## src/rtl/ifm_pkg.sv

```systemverilog
// Shared definitions for the ifmap RAM read/write controllers: default
// widths and the tile-walker FSM state encoding.
package ifm_pkg;

  localparam int IFM_ADDR_WIDTH = 12;
  localparam int IFM_DATA_WIDTH = 10;
  localparam int IFM_DIM_WIDTH  = 8;

  typedef enum logic [1:0] {
    ST_IDLE  = 2'd0,
    ST_ISSUE = 2'd1,
    ST_DRAIN = 2'd2
  } ifm_state_e;

endpackage : ifm_pkg

```

## src/rtl/ifm_rd_ctrl_fifo.sv

```systemverilog
// Small first-word-fall-through FIFO. The head entry is visible on rd_data
// whenever the FIFO is non-empty. Simultaneous write and read are legal at
// any occupancy; a write into a full FIFO is accepted only alongside a read.
module sync_fifo #(
  parameter int WIDTH = 11,
  parameter int DEPTH = 4
) (
  input  logic                     clk,
  input  logic                     rst_n,
  input  logic                     wr_en,
  input  logic [WIDTH-1:0]         wr_data,
  input  logic                     rd_en,
  output logic [WIDTH-1:0]         rd_data,
  output logic [$clog2(DEPTH):0]   count,
  output logic                     full,
  output logic                     empty
);

  localparam int PW = $clog2(DEPTH);

  logic [WIDTH-1:0] mem_q [DEPTH];
  logic [PW-1:0]    wr_ptr_q;
  logic [PW-1:0]    rd_ptr_q;
  logic [PW:0]      count_q;
  logic             do_wr_s;
  logic             do_rd_s;

  // Qualify pushes and pops against current occupancy.
  always_comb begin
    do_rd_s = rd_en && (count_q != {(PW+1){1'b0}});
    do_wr_s = wr_en && ((count_q != (PW+1)'(DEPTH)) || do_rd_s);
  end

  // Storage is not reset: the empty flag masks stale entries.
  always_ff @(posedge clk) begin
    if (do_wr_s) begin
      mem_q[wr_ptr_q] <= wr_data;
    end
  end

  // Pointer and occupancy bookkeeping with synchronous active-low reset.
  always_ff @(posedge clk) begin
    if (!rst_n) begin
      wr_ptr_q <= {PW{1'b0}};
      rd_ptr_q <= {PW{1'b0}};
      count_q  <= {(PW+1){1'b0}};
    end else begin
      if (do_wr_s) begin
        wr_ptr_q <= wr_ptr_q + PW'(1);
      end
      if (do_rd_s) begin
        rd_ptr_q <= rd_ptr_q + PW'(1);
      end
      case ({do_wr_s, do_rd_s})
        2'b10:   count_q <= count_q + (PW+1)'(1);
        2'b01:   count_q <= count_q - (PW+1)'(1);
        default: count_q <= count_q;
      endcase
    end
  end

  // Status and head-of-queue view.
  always_comb begin
    rd_data = mem_q[rd_ptr_q];
    count   = count_q;
    full    = (count_q == (PW+1)'(DEPTH));
    empty   = (count_q == {(PW+1){1'b0}});
  end

endmodule : sync_fifo

```

## src/rtl/ifm_rd_ctrl.sv

```systemverilog
// Read-side initiator for the ifmap RAM. Walks one rectangular tile in
// row-major order, issuing at most one read per clock while credits allow,
// and streams the returned words (with a last flag) out of a small FIFO.
module ifm_rd_ctrl
  import ifm_pkg::*;
#(
  parameter int ADDR_WIDTH = IFM_ADDR_WIDTH,
  parameter int DATA_WIDTH = IFM_DATA_WIDTH,
  parameter int DIM_WIDTH  = IFM_DIM_WIDTH,
  parameter int FIFO_DEPTH = 4
) (
  input  logic                  clk,
  input  logic                  rst_n,
  input  logic                  start,
  input  logic [ADDR_WIDTH-1:0] base_addr,
  input  logic [DIM_WIDTH-1:0]  num_rows,
  input  logic [DIM_WIDTH-1:0]  num_cols,
  input  logic [ADDR_WIDTH-1:0] row_stride,
  output logic                  busy,
  output logic                  done,
  output logic                  ram_read_req,
  output logic [ADDR_WIDTH-1:0] ram_read_addr,
  input  logic [DATA_WIDTH-1:0] ram_read_data,
  output logic                  m_valid,
  input  logic                  m_ready,
  output logic [DATA_WIDTH-1:0] m_data,
  output logic                  m_last
);

  localparam int CW = $clog2(FIFO_DEPTH) + 1;
  localparam int OW = CW + 2;

  ifm_state_e            state_q;
  logic [DIM_WIDTH-1:0]  rows_q;
  logic [DIM_WIDTH-1:0]  cols_q;
  logic [DIM_WIDTH-1:0]  row_q;
  logic [DIM_WIDTH-1:0]  col_q;
  logic [ADDR_WIDTH-1:0] stride_q;
  logic [ADDR_WIDTH-1:0] row_base_q;
  logic [ADDR_WIDTH-1:0] addr_q;
  logic                  busy_q;
  logic                  done_q;
  logic                  req_q;
  logic                  req_last_q;

  // Return tracker: one valid/last bit per RAM pipeline stage.
  logic                  v1_q;
  logic                  v2_q;
  logic                  l1_q;
  logic                  l2_q;

  logic [CW-1:0]         fifo_count_s;
  logic                  fifo_full_s;
  logic                  fifo_empty_s;
  logic [DATA_WIDTH:0]   fifo_rd_s;
  logic                  pop_s;
  logic                  head_last_s;
  logic [OW-1:0]         occ_s;
  logic                  credit_ok_s;
  logic                  col_end_s;
  logic                  is_last_s;

  // Credit check: a request decided now appears next cycle, so count every
  // word that will occupy the FIFO then (current entries net of this pop,
  // plus everything already committed to the RAM pipeline).
  always_comb begin
    pop_s       = !fifo_empty_s && m_ready;
    head_last_s = fifo_rd_s[DATA_WIDTH];
    occ_s       = OW'(fifo_count_s) + OW'(v2_q) + OW'(v1_q) + OW'(req_q) - OW'(pop_s);
    credit_ok_s = !fifo_full_s && (occ_s < OW'(FIFO_DEPTH));
    col_end_s   = (col_q == (cols_q - DIM_WIDTH'(1)));
    is_last_s   = col_end_s && (row_q == (rows_q - DIM_WIDTH'(1)));
  end

  // Tile-walker FSM with registered status and request outputs.
  always_ff @(posedge clk) begin
    if (!rst_n) begin
      state_q    <= ST_IDLE;
      rows_q     <= {DIM_WIDTH{1'b0}};
      cols_q     <= {DIM_WIDTH{1'b0}};
      row_q      <= {DIM_WIDTH{1'b0}};
      col_q      <= {DIM_WIDTH{1'b0}};
      stride_q   <= {ADDR_WIDTH{1'b0}};
      row_base_q <= {ADDR_WIDTH{1'b0}};
      addr_q     <= {ADDR_WIDTH{1'b0}};
      busy_q     <= 1'b0;
      done_q     <= 1'b0;
      req_q      <= 1'b0;
      req_last_q <= 1'b0;
    end else begin
      done_q     <= 1'b0;
      req_q      <= 1'b0;
      req_last_q <= 1'b0;
      case (state_q)
        ST_IDLE: begin
          busy_q <= 1'b0;
          if (start) begin
            if ((num_rows != {DIM_WIDTH{1'b0}}) && (num_cols != {DIM_WIDTH{1'b0}})) begin
              rows_q     <= num_rows;
              cols_q     <= num_cols;
              stride_q   <= row_stride;
              row_base_q <= base_addr;
              row_q      <= {DIM_WIDTH{1'b0}};
              col_q      <= {DIM_WIDTH{1'b0}};
              busy_q     <= 1'b1;
              state_q    <= ST_ISSUE;
            end else begin
              // Empty tile: nothing to read, report completion at once.
              done_q <= 1'b1;
            end
          end
        end
        ST_ISSUE: begin
          if (credit_ok_s) begin
            req_q      <= 1'b1;
            req_last_q <= is_last_s;
            addr_q     <= row_base_q + ADDR_WIDTH'(col_q);
            if (col_end_s) begin
              col_q      <= {DIM_WIDTH{1'b0}};
              row_q      <= row_q + DIM_WIDTH'(1);
              row_base_q <= row_base_q + stride_q;
            end else begin
              col_q <= col_q + DIM_WIDTH'(1);
            end
            if (is_last_s) begin
              state_q <= ST_DRAIN;
            end
          end
        end
        ST_DRAIN: begin
          // busy stays high through the done cycle and drops in IDLE.
          if (pop_s && head_last_s) begin
            done_q  <= 1'b1;
            state_q <= ST_IDLE;
          end
        end
        default: begin
          state_q <= ST_IDLE;
          busy_q  <= 1'b0;
        end
      endcase
    end
  end

  // Track outstanding reads through the 2-clock RAM latency.
  always_ff @(posedge clk) begin
    if (!rst_n) begin
      v1_q <= 1'b0;
      v2_q <= 1'b0;
      l1_q <= 1'b0;
      l2_q <= 1'b0;
    end else begin
      v1_q <= req_q;
      v2_q <= v1_q;
      l1_q <= req_last_q;
      l2_q <= l1_q;
    end
  end

  sync_fifo #(
    .WIDTH (DATA_WIDTH + 1),
    .DEPTH (FIFO_DEPTH)
  ) u_fifo (
    .clk     (clk),
    .rst_n   (rst_n),
    .wr_en   (v2_q),
    .wr_data ({l2_q, ram_read_data}),
    .rd_en   (pop_s),
    .rd_data (fifo_rd_s),
    .count   (fifo_count_s),
    .full    (fifo_full_s),
    .empty   (fifo_empty_s)
  );

  // Drive the output stream from the FIFO head; zeros while empty so no
  // stale word is ever visible.
  always_comb begin
    busy          = busy_q;
    done          = done_q;
    ram_read_req  = req_q;
    ram_read_addr = addr_q;
    if (fifo_empty_s) begin
      m_valid = 1'b0;
      m_data  = {DATA_WIDTH{1'b0}};
      m_last  = 1'b0;
    end else begin
      m_valid = 1'b1;
      m_data  = fifo_rd_s[DATA_WIDTH-1:0];
      m_last  = head_last_s;
    end
  end

endmodule : ifm_rd_ctrl

```

## config.mk

```make
export PLATFORM = asap7
export DESIGN_NAME = ifm_rd_ctrl
export DESIGN_NICKNAME = d
export VERILOG_FILES = /design/src/rtl/ifm_pkg.sv /design/src/rtl/ifm_rd_ctrl_fifo.sv /design/src/rtl/ifm_rd_ctrl.sv
export SDC_FILE = /design/constraint.sdc
export NUM_CORES = 1
export LEC_CHECK = 0
export CAP_MARGIN = 10
export CORE_MARGIN = 1.2
export CORE_UTILIZATION = 48
export CORNER = TC
export CTS_BUF_LIST = BUFx8_ASAP7_75t_R
export DETAILED_ROUTE_END_ITERATION = 8
export DONT_BUFFER_PORTS = 1
export PLACE_DENSITY = 0.65
export SLEW_MARGIN = 10
export SYNTH_ARGS = -nofsm -noshare
export SYNTH_HDL_FRONTEND = slang
export SYNTH_SLANG_ARGS = --single-unit
```

## constraint.sdc

```tcl
# times in ps, capacitances in fF
create_clock -name clk -period 675 [get_ports clk]
set_clock_uncertainty 10 [all_clocks]
set_input_delay 33.75 -clock clk [delete_from_list [all_inputs] [get_ports clk]]
set_output_delay 33.75 -clock clk [all_outputs]
set_load 0.5 [all_outputs]
```

* Word-level counts from Yosys, hierarchy flattened
Memory sizes are Yosys's and may differ from the RTL's. A register that Yosys moved wholly into a read port is not among the register bits.
Index checks and enable logic that the tools add are counted.
** Word-level totals
- Register bits after elaboration :: 85
- Bits in writable memories :: 44
- Input port bits :: 54
- Output and inout bits :: 27
- Word-level logic and storage cells :: 109
- Memories :: 1
** Cells by class
- Add/subtract/negate cells :: 14
- Order comparisons :: 1
- Eq/ne operators :: 14
- Mux-type cells :: 35
- Reduce and logical (&&, ||, !) cells :: 25
** Memory list
- u_fifo.mem_q :: words 4, bits a word 11, read ports 1, clocked after memory_dff 1, wr ports 1, RTL line ifm_rd_ctrl_fifo.sv:21 : logic [WIDTH-1:0] mem_q [DEPTH];
** Operators by type and width (number)
- $mux W12 :: 4
- $mux W8 :: 6
- $pmux W8 S2 :: 2
- $pmux W12 S2 :: 1
- $add A8 B1 Y8 const B :: 2
- $eq A8 B8 Y1 :: 2
- $reduce_bool A8 Y1 :: 2
- $sub A8 B1 Y8 const B :: 2
- $mux W2 :: 7
- $add A12 B12 Y12 :: 1
- $add A12 B8 Y12 :: 1
- $ne A2 B2 Y1 const B :: 6
- $mux W1 :: 10
- $mux W10 :: 1
- $reduce_and A5 Y1 :: 2
- $logic_and A1 B1 Y1 :: 7
- $pmux W2 S3 :: 1
- $pmux W3 S2 :: 1
- $reduce_and A3 Y1 :: 2
- $add A4 B1 Y5 :: 1
- $add A5 B1 Y5 :: 1
- $lt A5 B3 Y1 const B :: 1
- $sub A5 B1 Y5 :: 1
- $add A2 B1 Y2 const B :: 2
- 17 further kinds :: 23

* Longest topological paths before layout
Gate-level depths: netlist of run 1.
- Depth after elaboration :: 8
- Gate-level depth with buffers :: 16
- Gate-level depth less buffers :: 15

* By module
A second synthesis of run 1 with hierarchy kept.
** Second synthesis, totals
- Cell total of the unflattened synthesis :: 856
- Area, all modules :: 108.519 µm²
** By module, submodules not included
- ifm_rd_ctrl :: instances 1, cells an instance 554, area each 71.369 µm², seq. area each 22.745 µm²
- sync_fifo :: instances 1, cells an instance 302, area each 37.150 µm², seq. area each 15.455 µm²

* Worst setup path after synthesis of run 1
No wires, ideal clock.
- Path type :: reg-to-reg
- From :: register u_fifo.count_q[0], in the netlist u_fifo.count[0]
- To :: register col_q[7]
- Setup time :: 17.0 ps
- Arrival :: 493.0 ps
- Path slack :: 155.0 ps
- Cell stages (with the launch flop) :: 15
- Path buffers :: 2
- Path through :: DFFHQNx1 -> BUFx6f -> NAND2x1 -> OR2x2 -> AND2x2 -> XNOR2x2 -> FAx1 -> OA21x2 -> AND4x1 -> OR4x1 -> BUFx3 -> AO211x2 -> OR5x1 -> XOR2x2 -> AND2x2
** On the way
- Cells in the longest elaborated chain, start to end :: 8
- Elaborated cells on any way between the ends :: 13
- Classes of those cells :: 4 x add/sub; 1 x order compare; 2 x eq/ne; 6 x reduce/logical
** Ends and longest elaborated chain
- from (decl) :: RTL line ifm_rd_ctrl_fifo.sv:24 : logic [PW:0] count_q;
- from (signal assigned) :: RTL line ifm_rd_ctrl_fifo.sv:46 : count_q <= {(PW+1){1'b0}};
- from (signal assigned) :: RTL line ifm_rd_ctrl_fifo.sv:55 : 2'b10: count_q <= count_q + (PW+1)'(1);
- from (signal assigned) :: RTL line ifm_rd_ctrl_fifo.sv:56 : 2'b01: count_q <= count_q - (PW+1)'(1);
- $add A3 B1 Y4 or $logic_not A3 Y1 (tied branches) :: RTL line ifm_rd_ctrl.sv:69, ifm_rd_ctrl_fifo.sv:67
- $add A4 B1 Y5 or $logic_not A1 Y1 (tied branches) :: RTL line ifm_rd_ctrl.sv:69, ifm_rd_ctrl.sv:67
- $add A5 B1 Y5 or $logic_and A1 B1 Y1 (tied branches) :: RTL line ifm_rd_ctrl.sv:69, ifm_rd_ctrl.sv:67
- $sub A5 B1 Y5 :: RTL line ifm_rd_ctrl.sv:69 : occ_s = OW'(fifo_count_s) + OW'(v2_q) + OW'(v1_q) + OW'(req_q) - OW'(pop_s);
- $lt A5 B3 Y1 :: RTL line ifm_rd_ctrl.sv:70 : credit_ok_s = !fifo_full_s && (occ_s < OW'(FIFO_DEPTH));
- $logic_and A1 B1 Y1 (*) :: RTL line ifm_rd_ctrl.sv:70
- $ne A2 B2 Y1 (no line) (*)
- $reduce_and A4 Y1 (no line) (*)
- to (signal assigned) :: RTL line ifm_rd_ctrl.sv:82 : col_q <= {DIM_WIDTH{1'b0}};
- to (signal assigned) :: RTL line ifm_rd_ctrl.sv:104 : col_q <= {DIM_WIDTH{1'b0}};
- to (signal assigned) :: RTL line ifm_rd_ctrl.sv:119 : col_q <= {DIM_WIDTH{1'b0}};
- to (decl) :: RTL line ifm_rd_ctrl.sv:37 : logic [DIM_WIDTH-1:0] col_q;
Mark *: on every way between the ends. The rest lies on a longest branch, timed or not.
A chain may end at the register's enable or synchronous reset.

* Worst setup path in the final report of run 1
- From :: register u_fifo.count_q[1], in the netlist u_fifo.count[1]
- To :: register col_q[7]
The elaborated chain is that of the path after synthesis.

==> summary by stage, run 1 <==
Timing
The slew at the pin closest to its max-slew limit is 251 ps. The tightest hold path in the finished design has a slack of 2.77 ps. Summed over all failing endpoints, the final setup total negative slack is 0 ps. The worst pin sits at a relative slew slack of 21.6%. Setup repair after global routing left no endpoint under its margin. The max-slew violation count is 0. The clock period could shrink to roughly 600 ps. The highest achievable clock rate is roughly 1600 MHz.

Once routing completed, OpenROAD measured the worst setup slack at 66.7 ps. The number of endpoints with negative hold slack in the final report came to 0. The final setup violation count is 0. The worst path uses 90.1% of the clock period.

GRT
The global-route usage over all layers is 8.73%. The wire length of the first global-routing pass is 3410 µm. After global routing the overflow that remains totals 0.

For this run, global-route usage on M3 was measured as 18.3%. In the global route stage, M2 resource usage came out at 18.7%. The M4 global-route usage is 3.15%. The maximum number of pins on one net before global-route repair is 73. The via count of the first global-routing pass is 7052.

The global-route layer with the greatest usage is M2.

Synth
The most used standard cell by instance count after synthesis is DFFHQNx1_ASAP7_75t_R. The cell type with the largest total area after synthesis is DFFHQNx1_ASAP7_75t_R. The netlist uses 45 different library cells. The synthesized instance count is 824.

Summed over its instances, the top area cell type makes up 35.9% of the synthesized netlist area. The synthesized cell area is 106 µm². The sequential fraction of the synthesis area is 35.9%.

The most used flip-flop cell after synthesis is DFFHQNx1_ASAP7_75t_R. The synthesis warning total is 1. After synthesis, the share of flip-flops with an asynchronous set or reset is 0%. The synthesized area per cell is ~0.13 µm². The post-synthesis register bit count is 131. By area the synthesized netlist is led by DFFHQNx1_ASAP7_75t_R 36%, OA211x2_ASAP7_75t_R 8.3%, AO21x1_ASAP7_75t_R 6.8%.

By count the netlist is led by 131 x DFFHQNx1_ASAP7_75t_R, 83 x AO21x1_ASAP7_75t_R, 81 x INVx1_ASAP7_75t_R. The number of nets in the synthesized netlist is 886.

Drt
The detail route stage leaves a number of antenna-violating nets equal to 0. The detailed router placed 7284 vias in this run. The routed design has 2120 µm of wire. After detailed routing, the average wire length per cell comes to 2.11 µm. The violation count after the first detailed-route iteration is ~160. The detailed-router iteration count before antenna repair is 4. Dividing the detail-routed via count by the number of cells gives 7.24. In the routed design, unresolved DRC markers number 0.

Floorplanning
The die outline width is 17.3 µm. The initial core utilization is 49.3%. The placement row count is 54. The floorplan step defined a die boundary enclosing between 200 and 300 µm². From bottom edge to top edge, the die measures 17.3 µm. For this design the top-level I/O count stands at 81.

After floorplanning, the core was sized to cover 216 µm².

Critical path
The slowest cell on the critical path is DFFHQNx1_ASAP7_75t_R. The endpoint class of the critical path is a flip-flop. The cell that appears most often on the critical path is AND2x2_ASAP7_75t_R. The critical path goes through INVx1 -> OR2x2 -> AND2x2 -> XNOR2x2 -> FAx1 -> OA21x2 -> AND4x1 -> OR4x1 -> BUFx3 -> AO211x2 -> OR5x1 -> XOR2x2 -> AND2x2.

Of all nets on the critical path, the largest fanout is 18. The type of the worst setup path is reg -> reg. STA puts the critical path data required time at 714 ps. The startpoint kind of the worst setup timing path is a flip-flop. The arrival time of data at the critical path endpoint is between 600 and 700 ps.

The maximum cell stage delay along the critical path is around 71 ps.

Run
Across the run, the number of max-cap violations was 0.

CTS
After clock tree synthesis, the clock-pin slew on the worst setup and hold paths is 17 ps. TritonCTS built the clock tree. The clock reaches the later pin of the worst-skew pair after 62 ps. The clock passes through at most 2 buffers. The number of clock buffers added by TritonCTS is 17. CTS built an H-tree with a depth of 4. The number of setup buffers added after CTS is 0.

The clock net in this run drives a total of around 130 sinks. The cell chosen for the clock root is BUFx8_ASAP7_75t_R.

Power
The worst IR drop on VDD is 1940 µV. The power per unit of standard cell area is 5160 nW/µm². The total chip power is 0.600 mW. In this run the static leakage power is roughly 100 nW.

Layout
0 antenna diodes ended up in the layout. The final layout contains 947 nets. Compared with the post-synthesis result, the final layout area differs by 9.35%.

Once layout is complete, the utilization of the core stands at between 50% and 60%. The non-filler instance count after layout is 1006. The fraction of layout cells with a size suffix above 1 is 40.8%. The total non-filler cell area in the finished layout is 116 µm².

Placed design
During placement, the flow inserted port buffers numbering 0. The post-detailed-placement cell area is 105 µm². Before CTS, the worst setup slack after placement is 72.8 ps. The global placement routability congestion is 0.566. The cell count after placement is around 900. The detailed placer's ending HPWL is 1430 µm.

Outcome
The flow ran to the end, and the final reports show no timing, DRC or antenna violations.

Worst hold path
The class of the tightest hold or removal check is in -> reg.
[state kept, by name, indices dropped and copies added, names as in the netlist, named ones only]
signal           count
row_q                8
l2_q                 1
u_fifo.wr_ptr_q      2
l1_q                 1
u_fifo.count         3
u_fifo.rd_ptr_q      2
cols_q               8
row_base_q          12
req_last_q           1
col_q                8
done                 1
rows_q               8
v2_q                 1
busy                 1
stride_q            12
v1_q                 1
u_fifo.mem_q        44
ram_read_addr       12
state_q              2
ram_read_req         1
[power by group]
part	switching [mW]	total [mW]	internal (mW)
Sequential	0.0219	0.276	0.255
Combinational	0.0514	0.128	0.0762
Clock	0.0999	0.196	0.0964
Total	0.173	0.600	0.427
[repair_timing]
item                                   CTS  global route
endpoints found under the hold margin  120             1
resized for setup                        0             0
hold buffers                            96             1
[placed cells by master (no fill, tap or decap), types with 8 or more instances in the layout]
master and instances:
AND2x2_ASAP7_75t_R 31, AND3x1_ASAP7_75t_R 30, AND4x1_ASAP7_75t_R 10, AO21x1_ASAP7_75t_R 83, BUFx2_ASAP7_75t_R 97, BUFx8_ASAP7_75t_R 17
DFFHQNx1_ASAP7_75t_R 130, FAx1_ASAP7_75t_R 8, INVx1_ASAP7_75t_R 81, MAJx2_ASAP7_75t_R 10, NAND2x1_ASAP7_75t_R 74, NOR2x1_ASAP7_75t_R 59
OA211x2_ASAP7_75t_R 76, OA21x2_ASAP7_75t_R 33, OR2x2_ASAP7_75t_R 11, OR3x1_ASAP7_75t_R 14, OR4x1_ASAP7_75t_R 9, XNOR2x2_ASAP7_75t_R 33
XOR2x2_ASAP7_75t_R 19
[critical path, delay by kind of cell, from the launching register on]
kind / cells / cell delay (ps)
xor gates and xnor gates: 2 / 75
adders and majority gates: 1 / 53
and+or+nand+nor: 6 / 231
AOI/OAI and AO/OA: 2 / 76
DFF: 1 / 71
buffers and inverters: 2 / 70
[kinds of logic after synthesis]
kind of cell,count (synthesis),synth area share [%]
buf+inv,141,8.08
fa+ha+maj,18,2.77
xor+xnor,53,8.01
simple gates,255,22.0
flops,131,35.9
compound gates,226,23.3
[metal layers]
layer	routed length, µm	vias to the layer above	part of all wire (%)
M7	0	-	0
M6	0	0	0
M5	57	0	2.7
M4	198	62	9.3
M3	1070	362	50
M2	797	3955	38
M1	-	2905	-
[final cells by class]
cell class | instances | area [µm²]
multi-input cells | 552 | 59.5
clock buffers | 17 | 2.97
clock inverters | 15 | 1.34
inverters | 81 | 3.54
repair buffers | 102 | 7.51
fillers | 1097 | 99.5
flip-flops and latches | 131 | 38.2
well taps | 108 | 3.15
[worst paths after layout]
check                  startpoint            end  slack [ps]  cells past startpoint
hold reg to reg        req_last_q           l1_q          37                      1
setup / recovery  u_fifo.count[1]       col_q[7]          67                     13
hold / removal       base_addr[0]  row_base_q[0]           3                      3
setup reg to reg  u_fifo.count[1]       col_q[7]          67                     13
(Power assumes the default switching activity.)
==> inputs of run 2 (changes only) <==
--- a/config.mk
+++ b/config.mk
@@ -13,6 +13,7 @@
 export DETAILED_ROUTE_END_ITERATION = 8
 export DONT_BUFFER_PORTS = 1
 export PLACE_DENSITY = 0.65
+export RECOVER_POWER = 25
 export SLEW_MARGIN = 10
 export SYNTH_ARGS = -nofsm -noshare
 export SYNTH_HDL_FRONTEND = slang
==> constraint.sdc (replaced) <==
# times in ps, capacitances in fF
create_clock -name clk -period 670 [get_ports clk]
set_clock_uncertainty 10 [all_clocks]
set_input_delay 33.5 -clock clk [delete_from_list [all_inputs] [get_ports clk]]
set_output_delay 33.5 -clock clk [all_outputs]
set_load 0.5 [all_outputs]
==> run 2 against run 1 <==
  * Routed wire length hardly changed
  * Via count rose by 0.59%
  * Sequential power about the same
  * Maximum frequency decreased by 0.74%
  * Non-clock buffer count increased by 6
  * Utilization increased by 0.55 points
  * First-iteration DRC count increased by 16%
  * Count of clock-buffer cells in the layout stayed put
  * Register-to-register slack worse by 9.6 ps
  * Worst setup slack got worse by 9.6 ps
  * Critical path type unchanged
  * Hold slack improved by 0.33 ps
  * The flow now finishes with violations (slew limit)
==> summary by stage, run 2 (same netlist as run 1, synthesis figures left out) <==
Critical path
The reg2reg setup slack is 57 ps (was 67 ps). The endpoint class of the critical path is a flip-flop (unchanged). CP cell instances: INVx1 -> OR2x2 -> AND2x2 -> XNOR2x2 -> FAx1 -> OA21x2 -> AND4x1 -> OR4x1 -> BUFx3 -> AO211x2 -> OR5x1 -> XOR2x2 -> AND2x2 (unchanged). The highest net fanout along the worst path came to 18 (unchanged). The critical path required time came to 711 ps (was 714 ps). The worst setup path startpoint is u_fifo.count[1] (unchanged). The maximum cell stage delay along the critical path is 71 ps (about the same).

The type of the worst setup path is reg -> reg (unchanged). The worst flop-to-flop path endpoint is col_q[7] (unchanged). The arrival time of data at the critical path endpoint came to 654 ps (was 648 ps). The origin of the critical flop-to-flop path is u_fifo.count[1] (unchanged).

The slowest cell on the critical path is DFFHQNx1_ASAP7_75t_R (unchanged). The depth of the worst register-to-register path is 13 (unchanged). The startpoint kind of the worst setup timing path is a flip-flop (unchanged). The most frequent cell on the critical path was AND2x2_ASAP7_75t_R (unchanged). The end point of the critical path is col_q[7] (unchanged).

Floorplanning
The initial core utilization was 49.3% (unchanged). The area of the die is 299 µm² (unchanged). The die outline width came to 17.3 µm (unchanged).

The core region area came to 216 µm² (unchanged). The placement row count is 54 (unchanged). The die extent in y is 17.3 µm (unchanged).

The boundary pin count is 81 (unchanged).

Drt
The detailed-router iteration count before antenna repair is 4 (unchanged). The DRC violation count after routing is 0 (unchanged). The detailed-route wire length is 2120 µm (about the same). The sum of M3 wire segment lengths after detailed routing was 1060 µm (was 1070 µm). The detailed-route via count is 7327 (was 7284).

The wire length on M4 is 193 µm (was 198 µm). The violation count after the first detailed-route iteration came to 186 (was 161). The M2 wire length is 804 µm (was 797 µm). The number of vias per cell after detailed routing is 7.24 (about the same). The detail-routed net length per standard cell is 2.10 µm (was 2.11 µm). The count of nets left with antenna violations after detail routing is 0 (unchanged).

Timing
The highest achievable clock rate is 1630 MHz (was 1640 MHz). The time the worst path needs with I/O delays and setup is 613 ps (was 608 ps). The slew at the pin closest to its max-slew limit is 375 ps (was 251 ps). The setup TNS after final layout came to 0 ps (unchanged). The final worst-path cycle share is 91.5% (was 90.1%). Setup repair after global routing missed its margin: false (unchanged). The max-slew violation count is 45 (was 0). The final setup violation count is 0 (unchanged). The number of endpoints with negative hold slack in the final report came to 0 (unchanged). The worst-case headroom to the max-slew limit is -17.1% (was 21.6%).

Outcome
Status: complete, but fails checks (was finished clean). The final reports fail on slew limit.

CTS
The cell chosen for the clock root was BUFx8_ASAP7_75t_R (unchanged). The number of buffers created by CTS came to 17 (unchanged). The deepest clock path buffer count is 2 (unchanged). The clock-pin transition on the worst setup and hold timing paths is 18 ps (was 17 ps). The maximum level of the CTS H-tree is 4 (unchanged). The TritonCTS sink count is 131 (unchanged).

The TritonCTS clock tree is done (unchanged). The number of setup buffers added after CTS is 0 (unchanged). The worst-skew pair later-pin latency is 65 ps (was 62 ps).

Layout
The growth of design area from synthesis to finish is 10.5% (was 9.35%). Most used cells in the layout excluding fill and tap cells: 131 x DFFHQNx1_ASAP7_75t_R, 105 x BUFx2_ASAP7_75t_R, 83 x AO21x1_ASAP7_75t_R, 81 x INVx1_ASAP7_75t_R, 76 x OA211x2_ASAP7_75t_R (was 130 x DFFHQNx1_ASAP7_75t_R, 97 x BUFx2_ASAP7_75t_R, 83 x AO21x1_ASAP7_75t_R, 81 x INVx1_ASAP7_75t_R, 76 x OA211x2_ASAP7_75t_R). The layout net count is 953 (was 947). The total non-filler cell area in the finished layout came to 117 µm² (was 116 µm²). The number of antenna diodes is 0 (unchanged).

The most common library cell in the layout ignoring fill and taps is DFFHQNx1_ASAP7_75t_R (unchanged). The number of flip-flops under the largest register name is 44 (unchanged). The fraction of layout cells with a size suffix above 1 is 41.0% (was 40.8%).

The register ranked first by flip-flop count is u_fifo.mem_q (unchanged).

Power
The part of the total power dissipated in sequential elements is 44.7% (was 46.0%). The total chip power is 0.622 mW (was 0.600 mW). The fraction of power spent switching nets came to 30.1% (was 28.8%).

The reported leakage power is 101 nW (was 99.8 nW). The fraction of power consumed by combinational cells is 20.8% (was 21.3%). The part of the total power dissipated in the clock network is 34.5% (was 32.7%). The switching power total is 0.187 mW (was 0.173 mW). The power per unit of standard cell area is 5290 nW/µm² (was 5160 nW/µm²). The worst IR drop on VDD is 1770 µV (was 1940 µV). The internal power summed over all cells was 0.435 mW (was 0.427 mW).

Worst hold path
The class of the tightest hold or removal check was in -> reg (unchanged).

GRT
The via count of the first global-routing pass was 7038 (was 7052). The total congestion overflow after global routing is 0 (unchanged). The maximum number of pins on one net before global-route repair was 72 (was 73).

The global-route usage over all layers came to 8.63% (was 8.73%). The wire length of the first global-routing pass came to 3400 µm (was 3410 µm).

Placed design
The detailed placer's ending HPWL is 1420 µm (was 1430 µm). The post-detailed-placement cell area is 105 µm² (unchanged). The number of buffers added on ports was 0 (unchanged). The global placement routability congestion is 0.565 (was 0.566).

Run
The number of maximum-capacitance violations is 0 (unchanged).
==> run 2: cell type report <==
cell class	count	area (µm²)
fill	1080	98.3
multi-input combinational	552	59.5
sequential	131	38.2
timing repair buffer	108	7.92
inverter	81	3.54
tap	108	3.15
clock buffer	17	2.97
clock inverter	15	2.14
==> run 2: repair_timing <==
| action | 4_1_cts | 5_1_grt |
|---|---|---|
| hold endpoints to repair | 115 | 5 |
| gates resized for setup | 0 | 0 |
| hold buffers | 100 | 3 |
==> run 2: metrics by stage <==
step	hold WS, ps	std cells	setup WS, ps	util [%]
floorplan	31.7	824	150	-
global placement	32.1	877	77.8	48.6
detailed placement	32.0	877	60.8	48.6
CTS	0.222	1009	58.9	54.4
global route	0.467	1012	38.9	54.5
finish	3.10	1012	57.1	54.5
==> run 2: worst max-delay path: cells and delay by family, from the launching register on <==
family	cells	cell delay (ps)
fa+ha+maj	1	55
compound gates	2	77
simple gates	6	232
xor+xnor	2	75
flops	1	71
buf+inv	2	70
==> run 2: per-layer routing <==
layer / GRT usage (%) / share of wire, % / vias up
M4: 3.18 / 9.1 / 71
M1: - / - / 2915
M6: 0 / 0 / 0
M3: 17.9 / 50 / 389
M7: 0 / 0 / -
M2: 18.6 / 38 / 3952
M5: 2.29 / 3.1 / 0
==> run 2: worst min path at each step <==
| stage | cells after the start | start | end | slack (ps) |
|---|---|---|---|---|
| floorplan | 1 | ram_read_data[8] | u_fifo.mem_q[1][8] | 32 |
| global placement | 1 | ram_read_data[5] | u_fifo.mem_q[0][5] | 32 |
| detailed placement | 1 | rst_n | u_fifo.count[1] | 32 |
| CTS | 3 | ram_read_data[5] | u_fifo.mem_q[2][5] | 0.2 |
| global route | 3 | ram_read_data[6] | u_fifo.mem_q[0][6] | 0.5 |
| finish | 3 | ram_read_data[0] | u_fifo.mem_q[2][0] | 3 |
==> run 2: power groups by stage <==
stage / clock [mW] / sequential, mW / combinational [mW]
4_1_cts: 0.216 / 0.278 / 0.129
5_1_grt: 0.224 / 0.279 / 0.136
3_3_place_gp: 0 / 0.286 / 0.111
3_5_place_dp: 0 / 0.286 / 0.112
2_1_floorplan: 0 / 0.279 / 0.116
6_report: 0.215 / 0.278 / 0.129
==> inputs of run 3 (changes only) <==
--- a/config.mk
+++ b/config.mk
@@ -5,6 +5,7 @@
 export SDC_FILE = /design/constraint.sdc
 export NUM_CORES = 1
 export LEC_CHECK = 0
+export ABC_CLOCK_PERIOD_IN_PS = 670
 export CAP_MARGIN = 10
 export CORE_MARGIN = 1.2
 export CORE_UTILIZATION = 48
==> constraint.sdc (replaced) <==
# times in ps, capacitances in fF
create_clock -name clk -period 670 [get_ports clk]
set_clock_uncertainty 10 [all_clocks]
set_input_delay 134 -clock clk [delete_from_list [all_inputs] [get_ports clk]]
set_output_delay 134 -clock clk [all_outputs]
set_load 0.5 [all_outputs]
==> run 3 against run 2 <==
  * Worst setup slack gained 17 ps
  * Sequential share of layout area grew 2.1 points
  * Maximum frequency grew 2.8%
  * Sequential power is essentially flat
  * Power shrank 3.8%
  * Non-clock buffer count shrank 102
  * Final cell count shrank 10%
  * Via count shrank 7.1%
  * Count of clock-buffer cells in the layout is the same
  * The run still ends with slew limit unresolved
  * Clock power shrank 4%
  * Utilization shrank 3.2 points
  * Combinational power shrank 12%
==> summary by stage, run 3 (same netlist as run 1, synthesis figures left out) <==
Layout
The area of the multi-input gates is 59.5 µm² (unchanged). The number of antenna diodes came to 0 (unchanged). The sequential standard cell area is 38.2 µm² (unchanged). The number of flip-flops under the largest register name came to 44 (unchanged). The fraction of layout cells with a size suffix above 1 is 33.5% (was 41.0%). The most common library cell in the layout ignoring fill and taps is DFFHQNx1_ASAP7_75t_R (unchanged).

The number of filler instances in the final layout was 1042 (was 1080). The layout net count is 851 (was 953). The register ranked first by flip-flop count is u_fifo.mem_q (unchanged). The growth of design area from synthesis to finish came to 3.91% (was 10.5%). The non-filler instance count after layout came to 910 (was 1012). Most used cells in the layout excluding fill and tap cells: 131 x DFFHQNx1_ASAP7_75t_R, 83 x AO21x1_ASAP7_75t_R, 81 x INVx1_ASAP7_75t_R, 76 x OA211x2_ASAP7_75t_R, 74 x NAND2x1_ASAP7_75t_R (was 131 x DFFHQNx1_ASAP7_75t_R, 105 x BUFx2_ASAP7_75t_R, 83 x AO21x1_ASAP7_75t_R, 81 x INVx1_ASAP7_75t_R, 76 x OA211x2_ASAP7_75t_R).

CTS
The TritonCTS sink count is 131 (unchanged). The cell chosen for the clock root is BUFx8_ASAP7_75t_R (unchanged). The number of buffers created by CTS was 17 (unchanged).

The post-CTS resize count is 0 (unchanged). The worst-skew pair later-pin latency is 65 ps (about the same). The number of setup buffers added after CTS is 0 (unchanged). The number of hold buffers added after cts is 0 (was 100). The TritonCTS clock tree is done (unchanged). The maximum level of the CTS H-tree was 4 (unchanged). The deepest clock path buffer count is 2 (unchanged). The clock-pin transition on the worst setup and hold timing paths came to 19 ps (was 18 ps).

Critical path
The origin of the critical flop-to-flop path is u_fifo.count[1] (unchanged). The worst flop-to-flop path endpoint is row_base_q[7] (was col_q[7]). The depth of the worst register-to-register path is 13 (unchanged).

The reg2reg setup slack is 74 ps (was 57 ps). The endpoint class of the critical path is a flip-flop (unchanged). The arrival time of data at the critical path endpoint was 637 ps (was 654 ps). The highest net fanout along the worst path was 15 (was 18).

The type of the worst setup path is reg -> reg (unchanged). The worst setup path startpoint is u_fifo.count[1] (unchanged). The critical path required time is 711 ps (about the same). The startpoint kind of the worst setup timing path is a flip-flop (unchanged).

GRT
The wire length of the first global-routing pass came to 3220 µm (was 3400 µm). The total congestion overflow after global routing is 0 (unchanged). The via count of the first global-routing pass was 6491 (was 7038). The global-route usage over all layers is 8.32% (was 8.63%). The maximum number of pins on one net before global-route repair is 74 (was 72).

Drt
The violation count after the first detailed-route iteration is 124 (was 186). The number of vias per cell after detailed routing is 7.48 (was 7.24). The count of nets left with antenna violations after detail routing is 0 (unchanged). The detailed-route via count is 6810 (was 7327).

The detailed-router iteration count before antenna repair was 4 (unchanged). The DRC violation count after routing is 0 (unchanged). The detail-routed net length per standard cell is 2.24 µm (was 2.10 µm). The detailed-route wire length is 2040 µm (was 2120 µm).

Power
The power per unit of standard cell area is 5410 nW/µm² (was 5290 nW/µm²). The switching power total was 0.176 mW (was 0.187 mW). The fraction of power spent switching nets is 29.3% (was 30.1%). The fraction of power consumed by combinational cells is 18.9% (was 20.8%). The internal power summed over all cells is 0.423 mW (was 0.435 mW).

The worst IR drop on VDD is 1700 µV (was 1770 µV). The reported leakage power came to 92.7 nW (was 101 nW). The total chip power is 0.598 mW (was 0.622 mW).

The part of the total power dissipated in the clock network was 34.6% (was 34.5%). The part of the total power dissipated in sequential elements is 46.5% (was 44.7%).

Worst hold path
The endpoint of the worst hold path was l1_q (was u_fifo.mem_q[2][0]). The startpoint of the lowest-slack hold path is req_last_q (was ram_read_data[0]). The class of the tightest hold or removal check is reg -> reg (was in -> reg). The number of cells on the worst hold path is 1 (was 3).

Floorplanning
The boundary pin count came to 81 (unchanged). The initial core utilization is 49.3% (unchanged). The die extent in y is 17.3 µm (unchanged). The die outline width is 17.3 µm (unchanged). The area of the die is 299 µm² (unchanged). The core region area is 216 µm² (unchanged). The placement row count was 54 (unchanged).

Timing
The final setup violation count is 0 (unchanged). The time the worst path needs with I/O delays and setup came to 596 ps (was 613 ps). The final worst-path cycle share is 88.9% (was 91.5%). The worst-case headroom to the max-slew limit is -12.9% (was -17.1%). The number of endpoints with negative hold slack in the final report is 0 (unchanged). The setup TNS after final layout is 0 ps (unchanged).

The highest achievable clock rate is 1680 MHz (was 1630 MHz). The max-slew violation count is 45 (unchanged). The slew at the pin closest to its max-slew limit is 361 ps (was 375 ps). Setup repair after global routing missed its margin: false (unchanged).

Placed design
The detailed placer's ending HPWL is 1460 µm (was 1420 µm). The global placement routability congestion is 0.550 (was 0.565). The number of buffers added on ports came to 0 (unchanged). The cell count after placement is 878 (was 877).

Outcome
Status: complete, but fails checks (unchanged). Failing checks: slew limit (unchanged).

Run
The number of maximum-capacitance violations is 0 (unchanged).
## run 3: power by group through the flow
stage	Clock (mW)	Sequential (mW)	Combinational [mW]
after floorplan	0	0.279	0.116
after global placement	0	0.286	0.112
after detailed placement	0	0.286	0.113
after CTS	0.210	0.278	0.113
after global routing	0.217	0.279	0.119
final	0.207	0.278	0.113
## run 3: worst max-delay path by stage
stage	endpoint	cells after the start
after global routing	row_base_q[7]	13
final	row_base_q[7]	13
after detailed placement	row_base_q[7]	13
after global placement	row_base_q[7]	13
after floorplan	col_q[7]	12
after CTS	row_base_q[7]	13
## run 3: layout make-up
| type | instances | area share, % |
|---|---|---|
| multi-input cells | 552 | 53.9 |
| flip-flops and latches | 131 | 34.6 |
| inverters | 81 | 3.21 |
| well taps | 108 | 2.85 |
| clock buffers | 17 | 2.69 |
| clock inverters | 15 | 2.32 |
| repair buffers | 6 | 0.462 |
## run 3: through the flow
step	instance area, µm²	utilization, %	worst slack [ps]	hold slack, ps
floorplan	106	-	117	38.9
global placement	105	48.7	82.7	39.5
detailed placement	105	48.7	74.3	40.0
CTS	111	51.2	76.3	37.5
global route	110	51.2	52.6	37.5
finish	110	51.2	74.1	36.9
## run 3: routing by layer
layer | track usage, % | wire [µm]
M6 | 0 | 0
M3 | 17.2 | 1010
M5 | 2.39 | 68
M2 | 17.0 | 759
M4 | 3.93 | 201
M7 | 0 | 0
## run 3: critical path, cell delays in order, from the launching register on
cell	delay (ps)
DFFHQNx1_ASAP7_75t_R	72
INVx1_ASAP7_75t_R	29
OR2x2_ASAP7_75t_R	50
AND2x2_ASAP7_75t_R	36
XNOR2x2_ASAP7_75t_R	38
FAx1_ASAP7_75t_R	49
OA21x2_ASAP7_75t_R	37
AND4x1_ASAP7_75t_R	23
OR4x1_ASAP7_75t_R	59
NAND2x2_ASAP7_75t_R	42
NAND2x1_ASAP7_75t_R	45
BUFx3_ASAP7_75t_R	44
NAND2x1_ASAP7_75t_R	14
OA211x2_ASAP7_75t_R	30
